<file path="config.mk">
export PLATFORM = ihp-sg13g2
export DESIGN_NAME = receive_all
export DESIGN_NICKNAME = d
export VERILOG_FILES = /design/src/rtl/receive_all.sv
export SDC_FILE = /design/constraint.sdc
export NUM_CORES = 1
export LEC_CHECK = 0
export BUFFER_PORTS_ARGS = -buffer_cell sg13g2_buf_2
export CAP_MARGIN = 10
export CORE_MARGIN = 30
export CORE_UTILIZATION = 35
export DETAILED_ROUTE_END_ITERATION = 10
export PLACE_DENSITY = 0.52
export SKIP_LAST_GASP = 1
export SLEW_MARGIN = 20
export SYNTH_ARGS = -nofsm -noshare
export SYNTH_HDL_FRONTEND = slang
export SYNTH_SLANG_ARGS = --single-unit
export TNS_END_PERCENT = 5
</file>
<file path="constraint.sdc">
create_clock -name clk -period 1.35 [get_ports clk]
set_clock_uncertainty 0.05 [all_clocks]
set_input_delay 0.135 -clock clk [delete_from_list [all_inputs] [get_ports clk]]
set_output_delay 0.135 -clock clk [all_outputs]
set_load 0.005 [all_outputs]
</file>
<file path="src/rtl/receive_all.sv">
`default_nettype none
// ============================================================================
// Module   : receive_all
// Purpose  : Receiving end of the inter-board 4-phase Request/Ack link.
//            Synchronizes Request_in and inter_data_in, acknowledges each
//            word, and reassembles six 6-bit words into the GameControl
//            message fields. A complete message produces a one-cycle
//            msg_valid pulse. A message left incomplete for TIMEOUT_CYCLES
//            idle cycles is dropped and reported with timeout_err.
// Options  : RECV_RST_DETECT_EN - when defined, 6'b111111 received as word0
//            is treated as an inter-board reset code and pulses
//            interboard_rst_out. Otherwise that output is tied low.
// Revision : 1.0 - initial release
// ============================================================================
module receive_all #(
  parameter int SYNC_STAGES    = 2,
  parameter int TIMEOUT_CYCLES = 1000000
) (
  input  logic       clk,
  input  logic       rst,
  input  logic       Request_in,
  input  logic [5:0] inter_data_in,
  output logic       Ack_out,
  output logic       msg_valid,
  output logic [3:0] msg_type,
  output logic [4:0] block_x,
  output logic [2:0] block_y,
  output logic [5:0] card,
  output logic [2:0] sel_len,
  output logic       move_dir,
  output logic       recv_busy,
  output logic       timeout_err,
  output logic       interboard_rst_out
);

  // The idle counter only has to reach TIMEOUT_CYCLES-1; the expiring cycle
  // is recognised by comparing against that last value.
  localparam int TO_W = (TIMEOUT_CYCLES > 1) ? $clog2(TIMEOUT_CYCLES) : 1;
  localparam logic [TO_W-1:0] c_to_last = TO_W'(TIMEOUT_CYCLES - 1);
  localparam logic [2:0]      c_last_word = 3'd5;

  typedef enum logic [1:0] {
    S_IDLE   = 2'd0,
    S_SETTLE = 2'd1,
    S_ACK_HI = 2'd2
  } state_t;

  logic [SYNC_STAGES-1:0]      r_req_sync;
  logic [SYNC_STAGES-1:0][5:0] r_data_sync;
  logic                        w_req_s;
  logic [5:0]                  w_data_s;

  state_t     r_state;
  state_t     w_state_nxt;
  logic       w_ack_nxt;
  logic       w_sample;
  logic       w_rst_code;
  logic       w_to_run;

  logic       r_ack;
  logic [2:0] r_word_cnt;
  logic [TO_W-1:0] r_to_cnt;
  logic       r_msg_valid;
  logic       r_timeout_err;
  logic       r_irst;

  // Partial-message buffer: only the bits each field uses are kept.
  logic [3:0] r_w0;
  logic [4:0] r_w1;
  logic [2:0] r_w2;
  logic [5:0] r_w3;
  logic [2:0] r_w4;

  logic [3:0] r_msg_type;
  logic [4:0] r_block_x;
  logic [2:0] r_block_y;
  logic [5:0] r_card;
  logic [2:0] r_sel_len;
  logic       r_move_dir;

  // Synchronizer chains; both have the same depth so data and request age
  // together, and the SETTLE state adds one cycle of margin for the data.
  always_ff @(posedge clk) begin
    if (rst) begin
      r_req_sync  <= '0;
      r_data_sync <= '0;
    end else begin
      r_req_sync  <= {r_req_sync[SYNC_STAGES-2:0], Request_in};
      r_data_sync <= {r_data_sync[SYNC_STAGES-2:0], inter_data_in};
    end
  end

  assign w_req_s  = r_req_sync[SYNC_STAGES-1];
  assign w_data_s = r_data_sync[SYNC_STAGES-1];

`ifdef RECV_RST_DETECT_EN
  assign w_rst_code = (r_word_cnt == 3'd0) && (w_data_s == 6'h3F);
`else
  assign w_rst_code = 1'b0;
`endif

  // The idle counter runs only between words of a partially received message.
  assign w_to_run = (TIMEOUT_CYCLES != 0) && (r_state == S_IDLE) &&
                    (r_word_cnt != 3'd0) && !w_req_s;

  // Handshake state register.
  always_ff @(posedge clk) begin
    if (rst) begin
      r_state <= S_IDLE;
    end else begin
      r_state <= w_state_nxt;
    end
  end

  // Handshake next state, sample strobe and next Ack level.
  always_comb begin
    w_state_nxt = r_state;
    w_ack_nxt   = r_ack;
    w_sample    = 1'b0;
    case (r_state)
      S_IDLE: begin
        w_ack_nxt = 1'b0;
        if (w_req_s) begin
          w_state_nxt = S_SETTLE;
        end
      end
      S_SETTLE: begin
        if (w_req_s) begin
          w_sample    = 1'b1;
          w_ack_nxt   = 1'b1;
          w_state_nxt = S_ACK_HI;
        end else begin
          w_state_nxt = S_IDLE;
        end
      end
      S_ACK_HI: begin
        if (!w_req_s) begin
          w_ack_nxt   = 1'b0;
          w_state_nxt = S_IDLE;
        end
      end
      default: begin
        w_ack_nxt   = 1'b0;
        w_state_nxt = S_IDLE;
      end
    endcase
  end

  // Word capture, message assembly, idle timeout and status pulses.
  always_ff @(posedge clk) begin
    if (rst) begin
      r_ack         <= 1'b0;
      r_word_cnt    <= 3'd0;
      r_to_cnt      <= '0;
      r_msg_valid   <= 1'b0;
      r_timeout_err <= 1'b0;
      r_irst        <= 1'b0;
      r_w0          <= '0;
      r_w1          <= '0;
      r_w2          <= '0;
      r_w3          <= '0;
      r_w4          <= '0;
      r_msg_type    <= '0;
      r_block_x     <= '0;
      r_block_y     <= '0;
      r_card        <= '0;
      r_sel_len     <= '0;
      r_move_dir    <= 1'b0;
    end else begin
      r_ack         <= w_ack_nxt;
      r_msg_valid   <= 1'b0;
      r_timeout_err <= 1'b0;
      r_irst        <= 1'b0;
      if (w_sample) begin
        r_to_cnt <= '0;
        if (w_rst_code) begin
          r_irst <= 1'b1;
        end else if (r_word_cnt == c_last_word) begin
          r_msg_type  <= r_w0;
          r_block_x   <= r_w1;
          r_block_y   <= r_w2;
          r_card      <= r_w3;
          r_sel_len   <= r_w4;
          r_move_dir  <= w_data_s[0];
          r_msg_valid <= 1'b1;
          r_word_cnt  <= 3'd0;
        end else begin
          case (r_word_cnt)
            3'd0:    r_w0 <= w_data_s[3:0];
            3'd1:    r_w1 <= w_data_s[4:0];
            3'd2:    r_w2 <= w_data_s[2:0];
            3'd3:    r_w3 <= w_data_s;
            default: r_w4 <= w_data_s[2:0];
          endcase
          r_word_cnt <= r_word_cnt + 3'd1;
        end
      end else if (w_to_run) begin
        if (r_to_cnt == c_to_last) begin
          r_to_cnt      <= '0;
          r_word_cnt    <= 3'd0;
          r_timeout_err <= 1'b1;
        end else begin
          r_to_cnt <= r_to_cnt + 1'b1;
        end
      end else begin
        r_to_cnt <= '0;
      end
    end
  end

  assign Ack_out            = r_ack;
  assign msg_valid          = r_msg_valid;
  assign msg_type           = r_msg_type;
  assign block_x            = r_block_x;
  assign block_y            = r_block_y;
  assign card               = r_card;
  assign sel_len            = r_sel_len;
  assign move_dir           = r_move_dir;
  assign recv_busy          = (r_word_cnt != 3'd0) || (r_state != S_IDLE);
  assign timeout_err        = r_timeout_err;
  assign interboard_rst_out = r_irst;

endmodule
`default_nettype wire

</file>
==> flow_results.xml, run 1 <==
<?xml version="1.0" encoding="UTF-8"?>
<metrics>
  <group name="worst_setup_path">
    <metric name="critPathArrivalTime" unit="ps">1370</metric>
    <metric name="worst_ep_required_time" unit="ps">1470</metric>
    <metric name="crit_fanout" unit="">7</metric>
    <metric name="worstSetupStartpoint" unit="">r_word_cnt[0]</metric>
    <metric name="worst_r2r_startpoint" unit="">r_word_cnt[0]</metric>
    <metric name="rrSetupSlack" unit="ps">100</metric>
    <metric name="timing.critical_path.to" unit="">r_to_cnt[14]</metric>
    <metric name="critical_path.reg2reg.endpoint" unit="">r_to_cnt[14]</metric>
    <metric name="worstSetupEndpointType" unit="">flop</metric>
    <metric name="critical_path_launch_point_type" unit="">flop</metric>
    <metric name="worst_path_class_setup" unit="">reg2reg</metric>
    <metric name="r2r.worst_path.cells" unit="">5</metric>
  </group>
  <group name="cts">
    <metric name="tritoncts_num_sinks" unit="">85</metric>
    <metric name="max-clock-path-buffers" unit="">2</metric>
    <metric name="cts_tree" unit="">done</metric>
    <metric name="cts_setup_buffers" unit="">0</metric>
    <metric name="clock_tree.htree_level_count" unit="">4</metric>
    <metric name="clk_root_buffer_cell" unit="">sg13g2_buf_8</metric>
    <metric name="clk-insertion-delay-late" unit="ps">300</metric>
    <metric name="clkTransAtPathRegs" unit="ps">30</metric>
    <metric name="cts-buffers-inserted" unit="">17</metric>
  </group>
  <group name="cells_and_area">
    <metric name="drive_above_1_share" unit="%">12.9</metric>
    <metric name="final.fill_count" unit="">1183</metric>
    <metric name="area.growth.synth_to_final" unit="%">27.7</metric>
    <metric name="diodes" unit="">0</metric>
    <metric name="final_net_count" unit="">549</metric>
    <metric name="final-instance-count-excl-fill" unit="">549</metric>
  </group>
  <group name="pwr">
    <metric name="leakagePower" unit="nW">712</metric>
    <metric name="max-vdd-ir-drop" unit="mV">11.7</metric>
    <metric name="power.density_cell_area" unit="nW/um^2">684</metric>
    <metric name="totalPowerFinal" unit="mW">6.12</metric>
  </group>
  <group name="sta">
    <metric name="finalWorstSetupSlack" unit="ps">95.6</metric>
    <metric name="hold_ws" unit="ps">100</metric>
    <metric name="slew_viol_final" unit="">0</metric>
    <metric name="max_clock_freq" unit="MHz">797</metric>
    <metric name="slew_headroom" unit="%">86.8</metric>
    <metric name="finalCriticalPeriod" unit="ps">1250</metric>
    <metric name="worst_slew_pin_slew" unit="ps">332</metric>
    <metric name="drv_fanout" unit="">1</metric>
    <metric name="finalSetupViolations" unit="">0</metric>
    <metric name="final.period_utilization" unit="%">92.9</metric>
    <metric name="finalHoldViolations" unit="">0</metric>
    <metric name="rsz_0062_raised_after_global_routing" unit="">yes</metric>
  </group>
  <group name="detailed_routing">
    <metric name="detail_route.wirelength.metal2" unit="um">5940</metric>
    <metric name="dr.first_iter.drc_count" unit="">104</metric>
    <metric name="drt_drc_violations_left" unit="">0</metric>
    <metric name="post_detailed_route_via_to_cell_ratio" unit="">5.22</metric>
    <metric name="drtPass1Iterations" unit="">4</metric>
    <metric name="drt-total-wl" unit="um">11400</metric>
    <metric name="avgRoutedWirePerCell" unit="um">20.8</metric>
    <metric name="metal3_length" unit="um">5400</metric>
    <metric name="antenna_left" unit="">0</metric>
    <metric name="dr_wl_metal4" unit="um">55</metric>
    <metric name="vias" unit="">2865</metric>
  </group>
  <group name="die">
    <metric name="floorplan.rows" unit="">37</metric>
    <metric name="core_region_area" unit="um^2">19700</metric>
    <metric name="initial_utilization" unit="%">35.5</metric>
    <metric name="floorplan.tapcells" unit="">0</metric>
    <metric name="ioPinCount" unit="">36</metric>
    <metric name="die_width" unit="um">202</metric>
    <metric name="dieHeight" unit="um">202</metric>
    <metric name="fp.dieArea" unit="um^2">40600</metric>
  </group>
  <group name="global_route">
    <metric name="grt_overflow_total" unit="">0</metric>
    <metric name="overall_global_routing_resource_usage" unit="%">4.05</metric>
    <metric name="antenna_found_initial" unit="">0</metric>
    <metric name="wire_length_of_the_first_global_routing_pass" unit="um">18600</metric>
    <metric name="grt_pass1_vias" unit="">3143</metric>
    <metric name="grt_max_degree" unit="">17</metric>
  </group>
  <group name="status">
    <metric name="outcome" unit="">finished with violations</metric>
    <metric name="failed_checks" unit="">fanout limit</metric>
  </group>
  <group name="worst_hold_path">
    <metric name="min_path_type" unit="">in2reg</metric>
  </group>
  <group name="logic_synthesis">
    <metric name="syn_inst" unit="">381</metric>
    <metric name="avgSynthCellArea" unit="um^2">18.4</metric>
    <metric name="post_synth_top_flop" unit="">sg13g2_dfrbpq_1</metric>
    <metric name="yosysWarningCount" unit="">1</metric>
    <metric name="synth_seq_area_share" unit="%">59.3</metric>
    <metric name="synth.lib_cells_used.distinct" unit="">29</metric>
    <metric name="syn-cell-area" unit="um^2">7020</metric>
    <metric name="synth-seq-cells" unit="">85</metric>
  </group>
  <group name="placed_design">
    <metric name="placed_cells" unit="">514</metric>
    <metric name="dpl_worst_slack" unit="ps">67.4</metric>
    <metric name="placement.io_buffers" unit="">34</metric>
    <metric name="place.gp.congestion" unit="">0.492</metric>
    <metric name="dp_hpwl" unit="um">8620</metric>
  </group>
  <group name="flow_run">
    <metric name="cap_viol_max_count" unit="">0</metric>
  </group>
</metrics>
## power breakdown
group          internal, mW  total (mW)  switching, mW
clock network          1.80        2.60          0.802
registers              3.43        3.44        0.00842
logic                0.0321      0.0863         0.0542
total                  5.26        6.12          0.864
## worst max-delay path: stages, from the launching register on
cell and delay (ps):
sg13g2_dfrbpq_1 250, sg13g2_nor3_1 90, sg13g2_or4_1 190, sg13g2_nand2b_1 210
sg13g2_buf_1 210, sg13g2_nor3_2 120
## what timing repair did
item	CTS	global route
hold endpoints to repair	7	0
setup endpoints to repair	0	5
hold buffers	7	0
resized for setup	0	2
## routing by layer
metal | global-route usage, % | up-vias | part of all wire [%]
Metal1 | - | 1610 | -
Metal2 | 9.20 | 1241 | 52
Metal3 | 7.15 | 14 | 47
Metal4 | 0.0666 | 0 | 0.48
Metal5 | 0 | - | 0
## stage by stage
stage,cell area (um^2),setup TNS (ps),util (%)
6_report,8960,0,45.4
5_1_grt,8960,-18.6,45.4
4_1_cts,8950,0,45.3
3_5_place_dp,8030,0,40.7
3_3_place_gp,8030,0,40.7
2_1_floorplan,7630,0,-
## worst min-delay path by stage
| stage | from | endpoint | cells after the start |
|---|---|---|---|
| floorplan | inter_data_in[0] | r_data_sync[0] | 1 |
| global placement | r_data_sync[2] | w_data_s[2] | 1 |
| detailed placement | r_data_sync[0] | w_data_s[0] | 1 |
| CTS | rst | msg_valid | 3 |
| global route | rst | msg_valid | 3 |
| finish | rst | msg_valid | 3 |
## placed cells by master (no fill, tap or decap), types with 7 or more instances in the layout
master and count:
sg13g2_nand3_1 9, sg13g2_nor3_2 14, sg13g2_inv_1 22, sg13g2_buf_1 33, sg13g2_nor2_1 8, sg13g2_dfrbpq_1 85, sg13g2_buf_16 16, sg13g2_nand2b_1 45
sg13g2_nor3_1 8, sg13g2_buf_2 37, sg13g2_nor2b_1 17, sg13g2_a21oi_1 45, sg13g2_nand2_1 50, sg13g2_nand4_1 13, sg13g2_o21ai_1 9, sg13g2_dlygate4sd3_1 7
sg13g2_tiehi 85, sg13g2_xnor2_1 9
## synthesized netlist by cell type (4+ instances only)
library cell     count  area [um^2]
sg13g2_a21oi_1      45          408
sg13g2_xor2_1        6         87.1
sg13g2_nand2_1      50          363
sg13g2_nand4_1      13          142
sg13g2_nor2b_1      17          154
sg13g2_xnor2_1       9          131
sg13g2_nor2_1        8         58.1
sg13g2_inv_1        11         59.9
sg13g2_and3_1        4         50.8
sg13g2_nor4_1        6         65.3
sg13g2_nand3_1       9         81.6
sg13g2_nand2b_1     45          408
sg13g2_buf_1        17          123
sg13g2_and4_1        4         58.1
sg13g2_o21ai_1       9         81.6
sg13g2_nor3_1        9         81.6
sg13g2_a221oi_1      5         72.6
sg13g2_nor3_2       13          212
sg13g2_dfrbpq_1     85         4160
## state kept, by name, indices dropped and copies added, names as in the netlist, 5 cells and up
| signal | cells |
|---|---|
| r_to_cnt | 20 |
| card | 6 |
| r_data_sync | 6 |
| r_w3 | 6 |
| w_data_s | 6 |
| block_x | 5 |
| r_w1 | 5 |
## cells by family after synthesis
| group | after synthesis | share of synthesized area [%] |
|---|---|---|
| DFF | 85 | 59.3 |
| AOI/OAI and AO/OA | 60 | 8.17 |
| and+or+nand+nor | 186 | 25.5 |
| buffers and inverters | 33 | 3.67 |
| xor gates and xnor gates | 15 | 3.10 |
| other | 2 | 0.207 |
## area by class of cell
cell class	count	area [um^2]	share of cell area, %
Inverter	11	59.9	0.668
Timing Repair Buffer	78	713	7.96
Clock buffer	17	749	8.37
Multi-Input combinational cell	261	2590	28.9
Clock inverter	11	59.9	0.668
Tie cell	86	624	6.97
Sequential cell	85	4160	46.5
(Power assumes the default switching activity.)
==> run 2: changes to the inputs <==
Settings changed: ABC_AREA from default to 1, CORE_MARGIN 30 to 25.
==> flow_results.xml, run 2 <==
<?xml version="1.0" encoding="UTF-8"?>
<metrics>
  <group name="status">
    <metric name="outcome" unit="">finished with violations</metric>
    <metric name="failed_checks" unit="">fanout limit, setup timing</metric>
  </group>
  <group name="worst_setup_path">
    <metric name="timing.critical_path.to" unit="">r_to_cnt[19]</metric>
    <metric name="worst_ep_required_time" unit="ps">1520</metric>
    <metric name="crit_path_cell_trace" unit="">nand2_2 -&gt; nor3_2 -&gt; nand4_1 -&gt; nor3_2 -&gt; nand4_1 -&gt; nor3_2 -&gt; nand3_1 -&gt; buf_1 -&gt; buf_1 -&gt; o21ai_1 -&gt; a21oi_1</metric>
    <metric name="worst_path_largest_cell_delay" unit="ps">190</metric>
    <metric name="crit_fanout" unit="">3</metric>
    <metric name="critical_path.reg2reg.endpoint" unit="">r_to_cnt[19]</metric>
    <metric name="crit_path_frequent_cell" unit="">sg13g2_nor3_2</metric>
    <metric name="worstSetupEndpointType" unit="">flop</metric>
    <metric name="critical_path_depth" unit="">11</metric>
    <metric name="critPathArrivalTime" unit="ps">1740</metric>
    <metric name="crit_family" unit="">simple AND/OR/NAND/NOR gates</metric>
    <metric name="worst_r2r_startpoint" unit="">r_to_cnt[0]</metric>
    <metric name="cpMaxStageDelayCell" unit="">sg13g2_dfrbpq_2</metric>
    <metric name="worst_path_class_setup" unit="">reg2reg</metric>
    <metric name="worstSetupStartpoint" unit="">r_to_cnt[0]</metric>
    <metric name="rrSetupSlack" unit="ps">-220</metric>
    <metric name="critical_path_buf_inv_count" unit="">2</metric>
    <metric name="critical_path_launch_point_type" unit="">flop</metric>
    <metric name="r2r.worst_path.cells" unit="">11</metric>
  </group>
  <group name="sta">
    <metric name="drv_fanout" unit="">1</metric>
    <metric name="max_clock_freq" unit="MHz">638</metric>
    <metric name="slew_headroom" unit="%">92.2</metric>
    <metric name="worst_slew_pin_slew" unit="ps">197</metric>
    <metric name="finalWorstSetupSlack" unit="ps">-218</metric>
    <metric name="rsz_0062_raised_after_global_routing" unit="">yes</metric>
    <metric name="setup_total_neg_slack" unit="ps">-1140</metric>
    <metric name="finalSetupViolations" unit="">9</metric>
    <metric name="finalCriticalPeriod" unit="ps">1570</metric>
    <metric name="final.period_utilization" unit="%">116</metric>
    <metric name="slew_viol_final" unit="">0</metric>
    <metric name="finalHoldViolations" unit="">0</metric>
  </group>
  <group name="pwr">
    <metric name="totalPowerFinal" unit="mW">5.12</metric>
    <metric name="leakagePower" unit="nW">627</metric>
    <metric name="max-vdd-ir-drop" unit="mV">8.47</metric>
    <metric name="power.density_cell_area" unit="nW/um^2">612</metric>
  </group>
  <group name="detailed_routing">
    <metric name="drt-total-wl" unit="um">10100</metric>
    <metric name="avgRoutedWirePerCell" unit="um">17.5</metric>
    <metric name="post_detailed_route_via_to_cell_ratio" unit="">4.79</metric>
    <metric name="antenna_left" unit="">0</metric>
    <metric name="detail_route.wirelength.metal2" unit="um">5280</metric>
    <metric name="dr.first_iter.drc_count" unit="">99</metric>
    <metric name="dr_wl_metal4" unit="um">72</metric>
    <metric name="drt_drc_violations_left" unit="">0</metric>
    <metric name="metal3_length" unit="um">4730</metric>
    <metric name="vias" unit="">2754</metric>
    <metric name="drtPass1Iterations" unit="">4</metric>
  </group>
  <group name="logic_synthesis">
    <metric name="post_synth_top_flop" unit="">sg13g2_dfrbpq_1</metric>
    <metric name="synth-seq-cells" unit="">85</metric>
    <metric name="dominant_combinational_cell_family_by_area_after_synthesis" unit="">simple AND/OR/NAND/NOR gates</metric>
    <metric name="synth.most_common_cell" unit="">sg13g2_dfrbpq_1</metric>
    <metric name="syn-cell-area" unit="um^2">6520</metric>
    <metric name="avgSynthCellArea" unit="um^2">17.2</metric>
    <metric name="synth.area.mux_share" unit="%">0</metric>
    <metric name="complex_gate_fraction_of_the_synthesized_area" unit="%">13.5</metric>
    <metric name="synth_top_area_cell" unit="">sg13g2_dfrbpq_1</metric>
    <metric name="synth.top_cells.by_area" unit="">sg13g2_dfrbpq_1 64%, sg13g2_a21oi_1 7.1%, sg13g2_o21ai_1 6.4%</metric>
    <metric name="yosys.area_share.simple" unit="%">14.7</metric>
    <metric name="synth.lib_cells_used.distinct" unit="">18</metric>
    <metric name="syn_inst" unit="">380</metric>
    <metric name="yosysWarningCount" unit="">1</metric>
    <metric name="synth-xor-area-share" unit="%">0</metric>
    <metric name="synthTopCellsByCount" unit="">85 x sg13g2_dfrbpq_1, 74 x sg13g2_inv_1, 51 x sg13g2_a21oi_1</metric>
    <metric name="synth_seq_area_share" unit="%">63.9</metric>
    <metric name="synth_top_area_share" unit="%">63.9</metric>
  </group>
  <group name="cells_and_area">
    <metric name="most-common-layout-cells" unit="">85 x sg13g2_tiehi, 85 x sg13g2_inv_1, 83 x sg13g2_dfrbpq_1</metric>
    <metric name="largest-register" unit="">r_to_cnt</metric>
    <metric name="regArea" unit="um^2">4170</metric>
    <metric name="final.fill_count" unit="">1114</metric>
    <metric name="diodes" unit="">0</metric>
    <metric name="largest_reg_flops" unit="">20</metric>
    <metric name="multi_input_combinational_cell_area" unit="um^2">1850</metric>
    <metric name="final_net_count" unit="">575</metric>
    <metric name="drive_above_1_share" unit="%">12.2</metric>
    <metric name="final_cell_area" unit="um^2">8360</metric>
    <metric name="area.growth.synth_to_final" unit="%">28.2</metric>
  </group>
  <group name="global_route">
    <metric name="overall_global_routing_resource_usage" unit="%">4.26</metric>
    <metric name="grt_max_degree" unit="">17</metric>
    <metric name="antenna_found_initial" unit="">0</metric>
    <metric name="grt_overflow_total" unit="">0</metric>
    <metric name="grt_pass1_vias" unit="">2996</metric>
    <metric name="wire_length_of_the_first_global_routing_pass" unit="um">16800</metric>
  </group>
  <group name="cts">
    <metric name="max-clock-path-buffers" unit="">2</metric>
    <metric name="clock_tree.htree_level_count" unit="">4</metric>
    <metric name="clk-insertion-delay-late" unit="ps">340</metric>
    <metric name="clk_root_buffer_cell" unit="">sg13g2_buf_4</metric>
    <metric name="clkTransAtPathRegs" unit="ps">40</metric>
    <metric name="cts_tree" unit="">done</metric>
    <metric name="tritoncts_num_sinks" unit="">85</metric>
    <metric name="cts-buffers-inserted" unit="">17</metric>
  </group>
  <group name="die">
    <metric name="core_region_area" unit="um^2">18000</metric>
    <metric name="ioPinCount" unit="">36</metric>
    <metric name="fp.dieArea" unit="um^2">34800</metric>
    <metric name="floorplan.rows" unit="">35</metric>
    <metric name="floorplan.tapcells" unit="">0</metric>
    <metric name="initial_utilization" unit="%">36.3</metric>
    <metric name="dieHeight" unit="um">186</metric>
    <metric name="die_width" unit="um">186</metric>
  </group>
  <group name="placed_design">
    <metric name="placedInstanceArea" unit="um^2">7710</metric>
    <metric name="placement.io_buffers" unit="">34</metric>
    <metric name="place.gp.congestion" unit="">0.474</metric>
    <metric name="dp_hpwl" unit="um">7540</metric>
  </group>
  <group name="worst_hold_path">
    <metric name="min_path_type" unit="">reg2reg</metric>
    <metric name="start_point_of_the_worst_hold_path" unit="">r_data_sync[3]</metric>
  </group>
  <group name="flow_run">
    <metric name="cap_viol_max_count" unit="">0</metric>
  </group>
</metrics>
-- run 2: power breakdown --
group | internal, mW | total, mW | switching (mW)
combinational | 0.0398 | 0.104 | 0.0641
clock | 0.919 | 1.58 | 0.661
sequential | 3.42 | 3.43 | 0.00826
-- run 2: what timing repair did --
item | 4_1_cts | 5_1_grt
setup buffers | 0 | 7
hold buffers | 8 | 0
gates resized for setup | 0 | 7
setup endpoints to repair | 7 | 28
endpoints found under the hold margin | 12 | 0
pin swaps | 0 | 9
-- run 2: how the worst min path moves through the flow --
stage	end	slack [ps]	cells after the start
after floorplan	r_data_sync[0]	180	1
after global placement	w_data_s[3]	200	1
after detailed placement	w_data_s[3]	200	1
after CTS	w_data_s[3]	210	1
after global routing	r_req_sync[1]	220	1
final	w_data_s[3]	210	1
-- run 2: stage by stage --
| stage | setup WS [ps] | std cells | hold WS (ps) | utilization [%] |
|---|---|---|---|---|
| finish | -218 | 575 | 208 | 46.5 |
| global route | -327 | 575 | 216 | 46.5 |
| CTS | -208 | 568 | 209 | 46.1 |
| detailed placement | -200 | 532 | 198 | 42.9 |
| global placement | -119 | 532 | 200 | 42.9 |
| floorplan | -33.5 | 464 | 175 | - |
-- run 2: cells by family (layout without fill, tap and decap cells) --
group,count (synthesis),in the layout
AND/OR/NAND/NOR,108,108
other,2,86
flip-flops,85,85
buffers and inverters,88,199
AO/OA/AOI/OAI,97,97
-- run 2: area by class of cell --
type / count / share of cell area (%)
multi-input cells: 205 / 22.2
tie cells: 86 / 7.47
flip-flops and latches: 85 / 49.8
clock inverters: 11 / 0.716
inverters: 74 / 4.82
repair buffers: 97 / 10.3
clock buffers: 17 / 4.69
-- run 2: per-layer routing --
layer   part of all wire [%]  GRT usage (%)
Metal5                     0              0
Metal4                  0.71              0
Metal3                    47           7.49
Metal2                    52           9.78
